`src/rtl/fetch_pc_unit.sv`:
```
// Program counter owner and IF/ID register: fetch handshake, redirects, bubbles, stall buffering.
// Optional BRANCH_DELAY_SLOT_EN: if_flush is ignored on redirect so the delay-slot instruction is kept.
//
// state | meaning
// BOOT  | first cycle after reset, no fetch issued
// FETCH | request outstanding at pc
// HOLD  | fetched word parked in buffer while ID is stalled
// DRAIN | waiting out an abandoned fetch before jumping to redir_pc
module fetch_pc_unit #(
    parameter logic [31:0] RESET_PC  = 32'h0000_0000,
    parameter logic [31:0] NOP_INSTR = 32'h0000_0000
) (
    input  logic        clk,
    input  logic        rst,
    input  logic [1:0]  pc_src,
    input  logic        if_flush,
    input  logic [31:0] br_target,
    input  logic [31:0] j_target,
    input  logic [31:0] jr_target,
    input  logic        id_stall,
    output logic        imem_req,
    output logic [31:0] imem_addr,
    input  logic        imem_ready,
    input  logic [31:0] imem_rdata,
    output logic [31:0] pc,
    output logic [31:0] if_id_instr,
    output logic [31:0] if_id_pc4,
    output logic        if_id_valid
);

    typedef enum logic [1:0] {BOOT, FETCH, HOLD, DRAIN} state_t;

    state_t      state_q, state_d;
    logic [31:0] pc_q, pc_d;
    logic [31:0] redir_pc_q, redir_pc_d;
    logic [31:0] buf_instr_q, buf_instr_d;
    logic [31:0] buf_pc4_q, buf_pc4_d;
    logic [31:0] ifid_instr_q, ifid_instr_d;
    logic [31:0] ifid_pc4_q, ifid_pc4_d;
    logic        ifid_valid_q, ifid_valid_d;

    logic        redir;
    logic        redir_flush;
    logic [31:0] target;
    logic [31:0] pc_plus4;
    logic        bubble;
    logic        load_mem;
    logic        load_buf;

    assign redir    = (pc_src != 2'b00) && !id_stall;
    assign pc_plus4 = pc_q + 32'd4;

`ifdef BRANCH_DELAY_SLOT_EN
    assign redir_flush = 1'b0;
`else
    assign redir_flush = if_flush;
`endif

    always_comb begin
        target = pc_plus4;
        case (pc_src)
            2'b01:   target = j_target;
            2'b10:   target = br_target;
            2'b11:   target = jr_target;
            default: target = pc_plus4;
        endcase
    end

    always_comb begin
        state_d      = state_q;
        pc_d         = pc_q;
        redir_pc_d   = redir_pc_q;
        buf_instr_d  = buf_instr_q;
        buf_pc4_d    = buf_pc4_q;
        ifid_instr_d = ifid_instr_q;
        ifid_pc4_d   = ifid_pc4_q;
        ifid_valid_d = ifid_valid_q;
        bubble       = 1'b0;
        load_mem     = 1'b0;
        load_buf     = 1'b0;

        case (state_q)
            BOOT: begin
                state_d = FETCH;
                bubble  = !id_stall;
            end
            FETCH: begin
                if (imem_ready) begin
                    if (redir) begin
                        pc_d = target;
                        if (redir_flush) bubble = 1'b1;
                        else             load_mem = 1'b1;
                    end else if (!id_stall) begin
                        pc_d = pc_plus4;
                        if (if_flush) bubble = 1'b1;
                        else          load_mem = 1'b1;
                    end else begin
                        buf_instr_d = imem_rdata;
                        buf_pc4_d   = pc_plus4;
                        state_d     = HOLD;
                    end
                end else if (redir) begin
                    redir_pc_d = target;
                    bubble     = 1'b1;
                    state_d    = DRAIN;
                end else begin
                    bubble = !id_stall;
                end
            end
            HOLD: begin
                if (!id_stall) begin
                    state_d = FETCH;
                    if (redir) begin
                        pc_d = target;
                        if (redir_flush) bubble = 1'b1;
                        else             load_buf = 1'b1;
                    end else begin
                        pc_d     = pc_plus4;
                        load_buf = 1'b1;
                    end
                end
            end
            DRAIN: begin
                bubble = !id_stall;
                if (redir) redir_pc_d = target;
                // A redirect arriving on the completing cycle is the latest one, so it wins.
                if (imem_ready) begin
                    pc_d    = redir ? target : redir_pc_q;
                    state_d = FETCH;
                end
            end
            default: state_d = BOOT;
        endcase

        if (load_mem) begin
            ifid_instr_d = imem_rdata;
            ifid_pc4_d   = pc_plus4;
            ifid_valid_d = 1'b1;
        end else if (load_buf) begin
            ifid_instr_d = buf_instr_q;
            ifid_pc4_d   = buf_pc4_q;
            ifid_valid_d = 1'b1;
        end else if (bubble) begin
            ifid_instr_d = NOP_INSTR;
            ifid_valid_d = 1'b0;
        end
    end

    always_ff @(posedge clk) begin
        if (rst) begin
            state_q      <= BOOT;
            pc_q         <= RESET_PC;
            redir_pc_q   <= 32'h0;
            buf_instr_q  <= 32'h0;
            buf_pc4_q    <= 32'h0;
            ifid_instr_q <= NOP_INSTR;
            ifid_pc4_q   <= 32'h0;
            ifid_valid_q <= 1'b0;
        end else begin
            state_q      <= state_d;
            pc_q         <= pc_d;
            redir_pc_q   <= redir_pc_d;
            buf_instr_q  <= buf_instr_d;
            buf_pc4_q    <= buf_pc4_d;
            ifid_instr_q <= ifid_instr_d;
            ifid_pc4_q   <= ifid_pc4_d;
            ifid_valid_q <= ifid_valid_d;
        end
    end

    // Request is suppressed while reset is applied so an in-flight fetch is abandoned at once.
    assign imem_req    = !rst && ((state_q == FETCH) || (state_q == DRAIN));
    assign imem_addr   = pc_q;
    assign pc          = pc_q;
    assign if_id_instr = ifid_instr_q;
    assign if_id_pc4   = ifid_pc4_q;
    assign if_id_valid = ifid_valid_q;

endmodule

```
`config.mk`:
```
export PLATFORM = asap7
export DESIGN_NAME = fetch_pc_unit
export DESIGN_NICKNAME = d
export VERILOG_FILES = /design/src/rtl/fetch_pc_unit.sv
export SDC_FILE = /design/constraint.sdc
export NUM_CORES = 1
export LEC_CHECK = 0
export ABC_AREA = 0
export BUFFER_PORTS_ARGS = -buffer_cell BUFx2_ASAP7_75t_R
export CORE_UTILIZATION = 59
export CORNER = BC
export CTS_CLUSTER_SIZE = 30
export DETAILED_ROUTE_END_ITERATION = 16
export GPL_ROUTABILITY_DRIVEN = 1
export PLACE_DENSITY = 0.91
export SLEW_MARGIN = 20
export SYNTH_ARGS = -nofsm -noshare
export SYNTH_HDL_FRONTEND = slang
export SYNTH_SLANG_ARGS = --single-unit
export TNS_END_PERCENT = 1
```
`constraint.sdc`:
```
# times in ps, capacitances in fF
create_clock -name clk -period 540 [get_ports clk]
set_clock_uncertainty 20 [all_clocks]
set_input_delay 108 -clock clk [delete_from_list [all_inputs] [get_ports clk]]
set_output_delay 108 -clock clk [all_outputs]
set_load 0.5 [all_outputs]
```
Word level (Yosys, flattened, before mapping)
Index checks and enable logic that the tools add are counted.

cells by class
  mux-type cells = 42
  add/subtract/negate cells = 1
  reduce and logical (&&, ||, !) cells = 16
  equality and inequality tests = 14
  bitwise logic cells = 1

operator list
  cell                                                              count
  32-bit 2-to-1 mux                                                 13
  32-bit case mux with 3 select lines                               2
  32-bit case mux with 2 select lines                               1
  32-bit by 3-bit adder with 32-bit output (second input constant)  1
  1-bit 2-to-1 mux                                                  18
  2-bit 2-to-1 mux                                                  6
  3-bit inequality test (second input constant)                     4
  5-bit AND reduction                                               2
  2-bit == test (second input constant)                             4
  2-bit inequality test (second input constant)                     4
  2-bit case mux with 4 select lines                                1
  2-bit nonzero test                                                3
  3-bit nonzero test                                                2
  2-bit by 1-bit == test with 1-bit output (second input constant)  2
  4-bit AND reduction                                               1
  1-bit case mux with 3 select lines                                1
  1-bit logical AND                                                 2
  1-bit zero test                                                   2
  2-bit zero test                                                   1
  2-bit AND reduction                                               1
  2-bit OR reduction                                                1
  1-bit logical OR                                                  1
  1-bit inverter                                                    1

word-level totals
  output and inout bits = 130
  bits of input ports = 135
  register bits after elaboration = 195

Logic depth before layout (Yosys ltp)
Gate-level depths: netlist (run 1).

  depth in word-level cells = 8
  gate-level depth with buffers = 8
  gate-level depth less buffers = 6

Worst setup path after synthesis (run 1)
Ideal clock, no wire load.

  path kind = in2out
  start = in rst
  end = out imem_req
  cell stages on the path = 4
  arrival time = 195.0 ps
  slack = 217.0 ps
  cells stage by stage = BUFx2 BUFx2 BUFx2 NOR2x1

between the ends
  cells in the longest elaborated chain, start to end = 2

ends and longest elaborated chain
  element            line  RTL
  from (decl)        14    input logic rst,
  1-bit zero test    172   assign imem_req = !rst && ((state_q == FETCH) || (state_q == DRAIN));
  1-bit logical AND  172
  to (decl)          21    output logic imem_req,

Every way passes these cells.

Final worst setup path (run 1)
Same ends and word-level chain as after synthesis.

==> results of run 1 <==
## registers in the layout, indices dropped and copies added (netlist names)
signal	count
if_id_valid	1
state_q	2
buf_pc4_q	32
if_id_pc4	32
imem_addr	32
if_id_instr	32
buf_instr_q	32
redir_pc_q	32
## cell usage in the layout (no fill, tap or decap), types with 12 or more instances in the layout
| cell | instances |
|---|---|
| AND2x2 | 78 |
| AO21x1 | 55 |
| AO221x1 | 28 |
| AO222x2 | 37 |
| AO22x1 | 15 |
| AO32x1 | 15 |
| AOI21x1 | 22 |
| AOI221x1 | 12 |
| BUFx10 | 16 |
| BUFx2 | 264 |
| DFFHQNx1 | 195 |
| INVx1 | 201 |
| NAND2x1 | 119 |
| NOR2x1 | 32 |
| OA211x2 | 105 |
| OA21x2 | 17 |
| OA222x2 | 15 |
| OAI21x1 | 15 |
| OR2x2 | 12 |
| OR3x1 | 25 |
| OR4x1 | 13 |
## final timing paths
check / to / depth (start not counted)
min: buf_pc4_q[18] / 2
max: imem_req / 4
max reg2reg: buf_pc4_q[21] / 6
min reg2reg: buf_pc4_q[18] / 2
## cells in the mapped netlist, types with 4 or more instances
cell / instances
NOR2x1: 32
INVx1: 202
OR2x2: 12
AO32x1: 15
AO22x1: 15
AO222x2: 37
OR5x1: 4
DFFHQNx1: 195
OAI22x1: 5
OA222x2: 15
OR4x1: 13
OA22x2: 4
AO221x1: 28
OA21x2: 17
OAI21x1: 15
BUFx2: 121
NAND2x1: 119
AOI21x1: 22
AOI22x1: 10
AND2x2: 78
OA211x2: 105
AOI221x1: 12
OR3x1: 26
AO21x1: 55
XNOR2x2: 11
## metal layers
metal | global-route usage | vias up | wire (microns)
M1 | - | 4418 | -
M2 | 0.289 | 6011 | 1140
M3 | 0.244 | 1026 | 1600
M4 | 0.0542 | 153 | 545
M5 | 0.0349 | 0 | 126
M6 | 0 | 0 | 0
M7 | 0 | - | 0
## report_power, final
group	total (W)	switching [W]	leakage (nW)	internal (W)
clock network	0.000466	0.000258	5.05	0.000208
logic	0.000212	0.000105	68.9	0.000107
registers	0.000604	0.0000231	32.0	0.000581
total	0.00128	0.000386	106	0.000896
## stage by stage
stage                util  total power, W  worst slack [ps]
floorplan               -        0.000780               217
global placement    0.660        0.000829               167
detailed placement  0.660        0.000832               165
CTS                 0.689         0.00128               189
global route        0.689         0.00131               201
finish              0.689         0.00128               202
## cell type report
class / count / share of cell area
flip-flops and latches: 195 / 0.333
repair buffers: 274 / 0.119
clock inverters: 15 / 0.0229
inverters: 202 / 0.0518
multi-input cells: 664 / 0.434
well taps: 116 / 0.0198
clock buffers: 17 / 0.0197
## kinds of logic after synthesis
logic type                synth area share
buffers and inverters                0.122
AOI/OAI and AO/OA                    0.306
xor gates and xnor gates            0.0142
and+or+nand+nor                      0.177
DFF                                  0.382
## worst reg2reg max path, stage by stage (launching register included)
cell and delay [ps]:
DFFHQNx1 55, OR4x1 47, OR4x1 61, OR4x1 45
XNOR2x2 28, AO21x1 14, AND2x2 15
==> results.ini, run 1 <==
[placed_design]
routabilityCongestion = 0.591
dp_cells = 1451
port_buffers = 264
dp_hpwl_mm = 2.51
post_dp_cell_area_sq_um = 164

[synth]
synth_top_area_frac = 0.382
synthFlopType = DFFHQNx1
syn_inst = 1186
syn-num-nets = 1321
ys_ff_latch = 195
yosysWarningCount = 1
ys_seq_area_frac = 0.382
syn_area_sq_um = 149
synthArstFlopShare = 0
synth_area_leaders = DFFHQNx1 38%, OA211x2 8.2%, NAND2x1 7.0%, INVx1 5.9%, BUFx2 5.9%
synth.distinct_cells = 37
synth_area_per_cell_sq_um = 0.126
synth_top_cell_by_area = DFFHQNx1

[cells_and_area]
drive_above_1_share = 0.432
antennaDiodeCount = 0
design_area_sq_um = 171
nNetsFinal = 1489
seqCellArea_sq_um = 56.9
finish.cell_count_without_fillers = 1483
area_growth_pct = 14.6
multiInputGateArea_sq_um = 74.1
fillers = 1205

[critical_path]
critPathSlowestCell = BUFx3
cp-start-kind = input port
cpPeakStageDelay_ps = 41
worstPathMaxFanout = 61
cp.arrival_ps = 210
r2r_slack_ps = 247
required_ps = 412
r2r_start = imem_addr[6]
end_kind = output pin
cp_num_buf_inv = 3
path_class = input port to output pin
critPathLaunch = rst
crit_chain = BUFx2 > BUFx3 > NOR2x1 > BUFx2
crit_top_cell = BUFx2
critPathTopFamily = buffers and inverters

[die]
fp.dieArea_sq_um = 320
num_io_pins = 265
rows = 58
die_x_microns = 17.9
initial_core_util = 0.601
die_h_microns = 17.9
core-area_sq_um = 248

[timing]
final-hold-violation-count = 0
rsz0062_at_grt = no
post-route-min-period_ps = 338
worst_pin_slew_ps = 199
setup_viol = 0
fin_crit_sh = 0.627
fmax_mhz = 2950
finalMaxSlewViolations = 0
fin_hold_ws_ps = 22.8
tns_ps = 0
relSlewSlack = 0.377

[drt]
avgRoutedWirePerCell_microns = 2.30
postRouteAntennaNets = 0
routed_wl_mm = 3.41
viasPerCell = 7.83
dr.pass1.iters = 4
dr.first_iter.drc_count = 410
dr_total_vias = 11608
drcViolationCount = 0

[run]
cap_violations = 0

[clock_tree]
cts_tree = done
h-tree-depth = 4
cts_resized = 0
cts_setup_buffers = 0
cts-buffers-inserted = 17
cts_sinks = 195
clock_tree.root_cell = BUFx4
cts_buffer_depth = 2
clk-insertion-delay-late_ps = 66
path_clk_slew_ps = 17
hold_buffers = 0

[pwr]
power.leakage_nw = 106
vdd_drop_max_v = 0.00393
power_density_mw_per_mm2 = 7510

[grt]
grt_max_degree = 74
grt_use_total = 0.127
grt_pass1_vias = 10599
grt_pass1_wl_mm = 5.35
grt-ovfl-total = 0

[min_path]
hold_class = register to register
hold_path.startpoint = buf_pc4_q[18]

[run_status]
status = finished, final reports clean

Power figures use the tool's default switching activity.
==> inputs of run 2 (changes only) <==
--- a/config.mk
+++ b/config.mk
@@ -7,12 +7,12 @@
 export LEC_CHECK = 0
 export ABC_AREA = 0
 export BUFFER_PORTS_ARGS = -buffer_cell BUFx2_ASAP7_75t_R
-export CORE_UTILIZATION = 59
+export CORE_UTILIZATION = 50
 export CORNER = BC
 export CTS_CLUSTER_SIZE = 30
 export DETAILED_ROUTE_END_ITERATION = 16
 export GPL_ROUTABILITY_DRIVEN = 1
-export PLACE_DENSITY = 0.91
+export PLACE_DENSITY = 0.82
 export SLEW_MARGIN = 20
 export SYNTH_ARGS = -nofsm -noshare
 export SYNTH_HDL_FRONTEND = slang
==> constraint.sdc (replaced) <==
# times in ps, capacitances in fF
create_clock -name clk -period 270 [get_ports clk]
set_clock_uncertainty 20 [all_clocks]
set_input_delay 54 -clock clk [delete_from_list [all_inputs] [get_ports clk]]
set_output_delay 54 -clock clk [all_outputs]
set_load 0.5 [all_outputs]
==> results.ini, run 2 (synthesized netlist as in run 1, its figures left out) <==
[run_status]
status = finished, final reports clean

[pwr]
vdd_drop_max_v = 0.00596  ; +52%
power_density_mw_per_mm2 = 14700  ; +96%
power.leakage_nw = 115  ; +8.2%

[min_path]
hold_path.startpoint = imem_rdata[1]
hold_class = input port to register

[drt]
viasPerCell = 7.67  ; -2.0%
m2_length_mm = 1.33  ; +17%
dr_wl_m4_microns = 511  ; -6.2%
dr.pass1.iters = 4  ; unchanged
dr_total_vias = 12262  ; +5.6%
wl_m3_mm = 1.69  ; +6.0%
dr.first_iter.drc_count = 316  ; -23%
drcViolationCount = 0  ; unchanged
postRouteAntennaNets = 0  ; unchanged
routed_wl_mm = 3.63  ; +6.4%
avgRoutedWirePerCell_microns = 2.27  ; -1.3%

[timing]
worst_pin_slew_ps = 96.9  ; -103 ps
rsz0062_at_grt = no
final-hold-violation-count = 0  ; unchanged
fin_crit_sh = 0.983
fmax_mhz = 3770
relSlewSlack = 0.697  ; +0.320
finalMaxSlewViolations = 0  ; unchanged
post-route-min-period_ps = 265
tns_ps = 0  ; unchanged
setup_viol = 0  ; unchanged

[placed_design]
routabilityCongestion = 0.595  ; +0.63%
dp_hpwl_mm = 2.69  ; +7.1%
port_buffers = 264  ; unchanged
dp_cells = 1511  ; +4.1%

[cells_and_area]
area_growth_pct = 20.1
mostFrequentLayoutCells = 320 x BUFx2, 201 x INVx1, 195 x DFFHQNx1, 119 x NAND2x1, 105 x OA211x2
drive_above_1_share = 0.473  ; +0.0405
final_common_cell = BUFx2
finish.cell_count_without_fillers = 1598  ; +7.8%
multiInputGateArea_sq_um = 74.1  ; unchanged
antennaDiodeCount = 0  ; unchanged
fillers = 1419  ; +18%
seqCellArea_sq_um = 56.9  ; unchanged
nNetsFinal = 1594  ; +7.1%

[clock_tree]
cts_setup_buffers = 0  ; unchanged
path_clk_slew_ps = 15  ; -2 ps
cts_buffer_depth = 2  ; unchanged
cts-buffers-inserted = 17  ; unchanged
cts_tree = done
h-tree-depth = 4  ; unchanged
cts_resized = 0  ; unchanged
clk-insertion-delay-late_ps = 68  ; +2 ps
cts_sinks = 195  ; unchanged
hold_buffers = 33  ; +33
clock_tree.root_cell = BUFx4

[critical_path]
critPathLaunch = state_q[0]
path_class = register to register
worstPathMaxFanout = 18  ; -70%
cp-start-kind = register
end_kind = register
required_ps = 300  ; -112 ps
cp.arrival_ps = 295  ; +84 ps
r2r_start = state_q[0]

[grt]
grt-ovfl-total = 0  ; unchanged
grt_use_total = 0.115  ; -0.0113
grt_max_degree = 50  ; -32%
grt_pass1_wl_mm = 5.51  ; +3.0%
grt_pass1_vias = 10587  ; -0.11%

[die]
die_x_microns = 19.3  ; +7.7%
rows = 63  ; +8.6%
fp.dieArea_sq_um = 371  ; +16%
core-area_sq_um = 293  ; +18%
die_h_microns = 19.3  ; +7.7%
initial_core_util = 0.509  ; -0.0929
num_io_pins = 265  ; unchanged

[run]
cap_violations = 0  ; unchanged

[run 2: changes by cell type in the layout (fill, tap and decap cells not counted), moves of 2 or more]
cell,delta
BUFx3,+41
BUFx2,+56
BUFx12,+2
INVx6,+2
CKINVDCx6p67,-3
BUFx6f,+9
[run 2: area by class of cell]
cell class | count | area share
well taps | 126 | 0.0205
inverters | 202 | 0.0495
multi-input cells | 664 | 0.414
repair buffers | 379 | 0.164
flip-flops and latches | 195 | 0.318
clock buffers | 21 | 0.0243
clock inverters | 11 | 0.0107
[run 2: per-layer routing]
| metal | global-route usage | share of wire | vias to the layer above |
|---|---|---|---|
| M7 | 0 | 0 | - |
| M6 | 0 | 0 | 0 |
| M5 | 0.0221 | 0.026 | 0 |
| M4 | 0.0478 | 0.14 | 145 |
| M3 | 0.221 | 0.47 | 980 |
| M2 | 0.274 | 0.37 | 6510 |
| M1 | - | - | 4627 |
[run 2: stage by stage]
| stage | setup WS (ps) | util | hold WS [ps] | instance area (sq um) | total power [W] |
|---|---|---|---|---|---|
| finish | 4.60 | 0.611 | 1.12 | 179 | 0.00263 |
| CTS | 13.8 | 0.605 | 0.169 | 177 | 0.00262 |
| floorplan | 18.3 | - | 20.3 | 149 | 0.00156 |
| global route | 2.95 | 0.611 | 0.00680 | 179 | 0.00268 |
| detailed placement | 6.54 | 0.576 | 22.1 | 169 | 0.00169 |
| global placement | 8.54 | 0.576 | 21.4 | 169 | 0.00169 |
[run 2: worst paths after layout]
check | endpoint | slack [ps] | cells after the start
min | buf_instr_q[1] | 1 | 3
max reg2reg | imem_addr[13] | 5 | 7
max | imem_addr[13] | 5 | 7
min reg2reg | if_id_pc4[27] | 20 | 2
[run 2: power by group]
part	internal, W	switching [W]
clock	0.000492	0.000464
sequential	0.00116	0.0000370
combinational	0.000244	0.000231
total	0.00190	0.000731
[run 2: critical path: stages (launching register included)]
cell      delay (ps)
DFFHQNx1          58
NAND2x1           35
AO21x1            27
BUFx3             20
NAND2x1            7
BUFx3             24
OA211x2           38
AOI221x1          12
==> inputs of run 3 (changes only) <==
--- a/config.mk
+++ b/config.mk
@@ -7,12 +7,12 @@
 export LEC_CHECK = 0
 export ABC_AREA = 0
 export BUFFER_PORTS_ARGS = -buffer_cell BUFx2_ASAP7_75t_R
-export CORE_UTILIZATION = 50
+export CORE_UTILIZATION = 56
 export CORNER = BC
-export CTS_CLUSTER_SIZE = 30
+export CTS_CLUSTER_SIZE = 20
 export DETAILED_ROUTE_END_ITERATION = 16
 export GPL_ROUTABILITY_DRIVEN = 1
-export PLACE_DENSITY = 0.82
+export PLACE_DENSITY = 0.87
 export SLEW_MARGIN = 20
 export SYNTH_ARGS = -nofsm -noshare
 export SYNTH_HDL_FRONTEND = slang
==> constraint.sdc (replaced) <==
# times in ps, capacitances in fF
create_clock -name clk -period 290 [get_ports clk]
set_clock_uncertainty 20 [all_clocks]
set_input_delay 58 -clock clk [delete_from_list [all_inputs] [get_ports clk]]
set_output_delay 58 -clock clk [all_outputs]
set_load 0.5 [all_outputs]
==> results.ini, run 3 (synthesized netlist as in run 1, its figures left out) <==
[run_status]
status = finished, final reports clean

[timing]
worst_pin_slew_ps = 94.8  ; -2.03 ps
finalMaxSlewViolations = 0  ; unchanged
post-route-min-period_ps = 277  ; +11.4 ps
fmax_mhz = 3610  ; -4.1%
rsz0062_at_grt = no
relSlewSlack = 0.704  ; +0.00633
fin_crit_sh = 0.954  ; -0.0285
tns_ps = 0  ; unchanged
final-hold-violation-count = 0  ; unchanged
setup_viol = 0  ; unchanged

[critical_path]
cpPeakStageDelay_ps = 60  ; +2 ps
crit_chain = NOR2x1 > NAND2x1 > NAND2x1 > OA211x2 > AOI221x1
cp-start-kind = register
r2r_start = state_q[0]
path_class = register to register
cp.arrival_ps = 306  ; +11 ps
critPathTopFamily = simple AND/OR/NAND/NOR gates
cp_num_buf_inv = 0  ; -2
crit_top_cell = NAND2x1
critPathSlowestCell = DFFHQNx1
required_ps = 319  ; +19 ps
worstPathMaxFanout = 18  ; unchanged
end_kind = register
critPathLaunch = state_q[0]

[grt]
grt_use_total = 0.122  ; +0.00695
grt-ovfl-total = 0  ; unchanged
grt_pass1_wl_mm = 5.48  ; -0.51%
grt_max_degree = 44  ; -12%
grt_pass1_vias = 10674  ; +0.82%

[drt]
dr_wl_m4_microns = 514  ; +0.59%
dr.first_iter.drc_count = 339  ; +7.3%
wl_m3_mm = 1.63  ; -3.4%
dr.pass1.iters = 4  ; unchanged
viasPerCell = 7.64  ; -0.41%
m2_length_mm = 1.21  ; -9.3%
routed_wl_mm = 3.48  ; -4.2%
postRouteAntennaNets = 0  ; unchanged
avgRoutedWirePerCell_microns = 2.24  ; -1.3%
dr_total_vias = 11860  ; -3.3%
drcViolationCount = 0  ; unchanged

[clock_tree]
cts_tree = done
clk-insertion-delay-late_ps = 65  ; -3 ps
clock_tree.root_cell = BUFx4
cts-buffers-inserted = 17  ; unchanged
path_clk_slew_ps = 16  ; about the same
h-tree-depth = 4  ; unchanged
cts_buffer_depth = 2  ; unchanged
cts_setup_buffers = 0  ; unchanged
cts_sinks = 195  ; unchanged

[run]
cap_violations = 0  ; unchanged

[die]
num_io_pins = 265  ; unchanged
die_h_microns = 18.3  ; -4.9%
rows = 60  ; -4.8%
fp.dieArea_sq_um = 335  ; -9.6%
die_x_microns = 18.3  ; -4.9%
core-area_sq_um = 263  ; -10%
initial_core_util = 0.566  ; +0.0574

[cells_and_area]
antennaDiodeCount = 0  ; unchanged
nNetsFinal = 1554  ; -2.5%
final_common_cell = BUFx2
drive_above_1_share = 0.458  ; -0.0147
area_growth_pct = 18.0
design_area_sq_um = 176  ; -1.7%
mostFrequentLayoutCells = 296 x BUFx2, 201 x INVx1, 195 x DFFHQNx1, 119 x NAND2x1, 105 x OA211x2

[pwr]
vdd_drop_max_v = 0.00851  ; +43%
power_density_mw_per_mm2 = 13800  ; -5.9%
power.leakage_nw = 111  ; -3.0%

[placed_design]
routabilityCongestion = 0.591  ; -0.66%
dp_hpwl_mm = 2.61  ; -2.9%
port_buffers = 264  ; unchanged
post_dp_cell_area_sq_um = 167  ; -1.2%

[min_path]
hold_class = input port to register
hold_path.startpoint = imem_rdata[20]

==> run 3: cell count changes in the layout (fill, tap and decap cells not counted), sizes merged <==
cell	delta
CKINVDC	+3
INV	-1
BUF	-42
==> run 3: what timing repair did <==
action,CTS,global route
gates resized for setup,0,0
hold endpoints to repair,31,1
hold buffers,31,1
==> run 3: worst reg2reg max path: stages, from the launching register on <==
cell,delay (ps)
DFFHQNx1,60
NOR2x1,37
NAND2x1,37
NAND2x1,45
OA211x2,50
AOI221x1,13
==> run 3: final cells by class <==
type                            instances  area [sq um]
Clock buffer                           19          3.92
Multi-Input combinational cell        664          74.1
Tap cell                              120          3.50
Fill cell                            1244          87.5
Sequential cell                       195          56.9
Inverter                              202          8.85
Clock inverter                         13          2.97
Timing Repair Buffer                  339          25.7
==> run 3: final timing paths <==
path | cells past startpoint | endpoint | slack (ps)
worst max-delay path | 5 | imem_addr[7] | 13
worst min-delay path | 3 | buf_instr_q[20] | 5
worst max register to register | 5 | imem_addr[7] | 13
worst min register to register | 2 | if_id_pc4[27] | 22
==> run 3: per-layer routing <==
metal,track usage,vias up,part of all wire
M1,-,4546,-
M5,0.0286,2,0.034
M6,0,0,0
M4,0.0476,152,0.15
M7,0,-,0
M3,0.239,1043,0.47
M2,0.283,6117,0.35
==> run 3: power breakdown <==
group	leakage [nW]	switching, W	total (W)	internal, W
clock network	5.29	0.000462	0.000892	0.000430
registers	32.0	0.0000388	0.00112	0.00108
logic	73.9	0.000204	0.000417	0.000213
==> run 3: stage by stage <==
| step | instances | power (W) | hold slack [ps] | util | worst slack [ps] |
|---|---|---|---|---|---|
| 2_1_floorplan | 1186 | 0.00145 | 20.3 | - | 34.6 |
| 3_3_place_gp | 1488 | 0.00156 | 21.5 | 0.633 | 23.5 |
| 3_5_place_dp | 1488 | 0.00156 | 21.4 | 0.633 | 20.4 |
| 4_1_cts | 1551 | 0.00243 | 2.13 | 0.668 | 19.0 |
| 5_1_grt | 1552 | 0.00248 | 1.59 | 0.668 | 7.38 |
| 6_report | 1552 | 0.00243 | 5.37 | 0.668 | 13.2 |
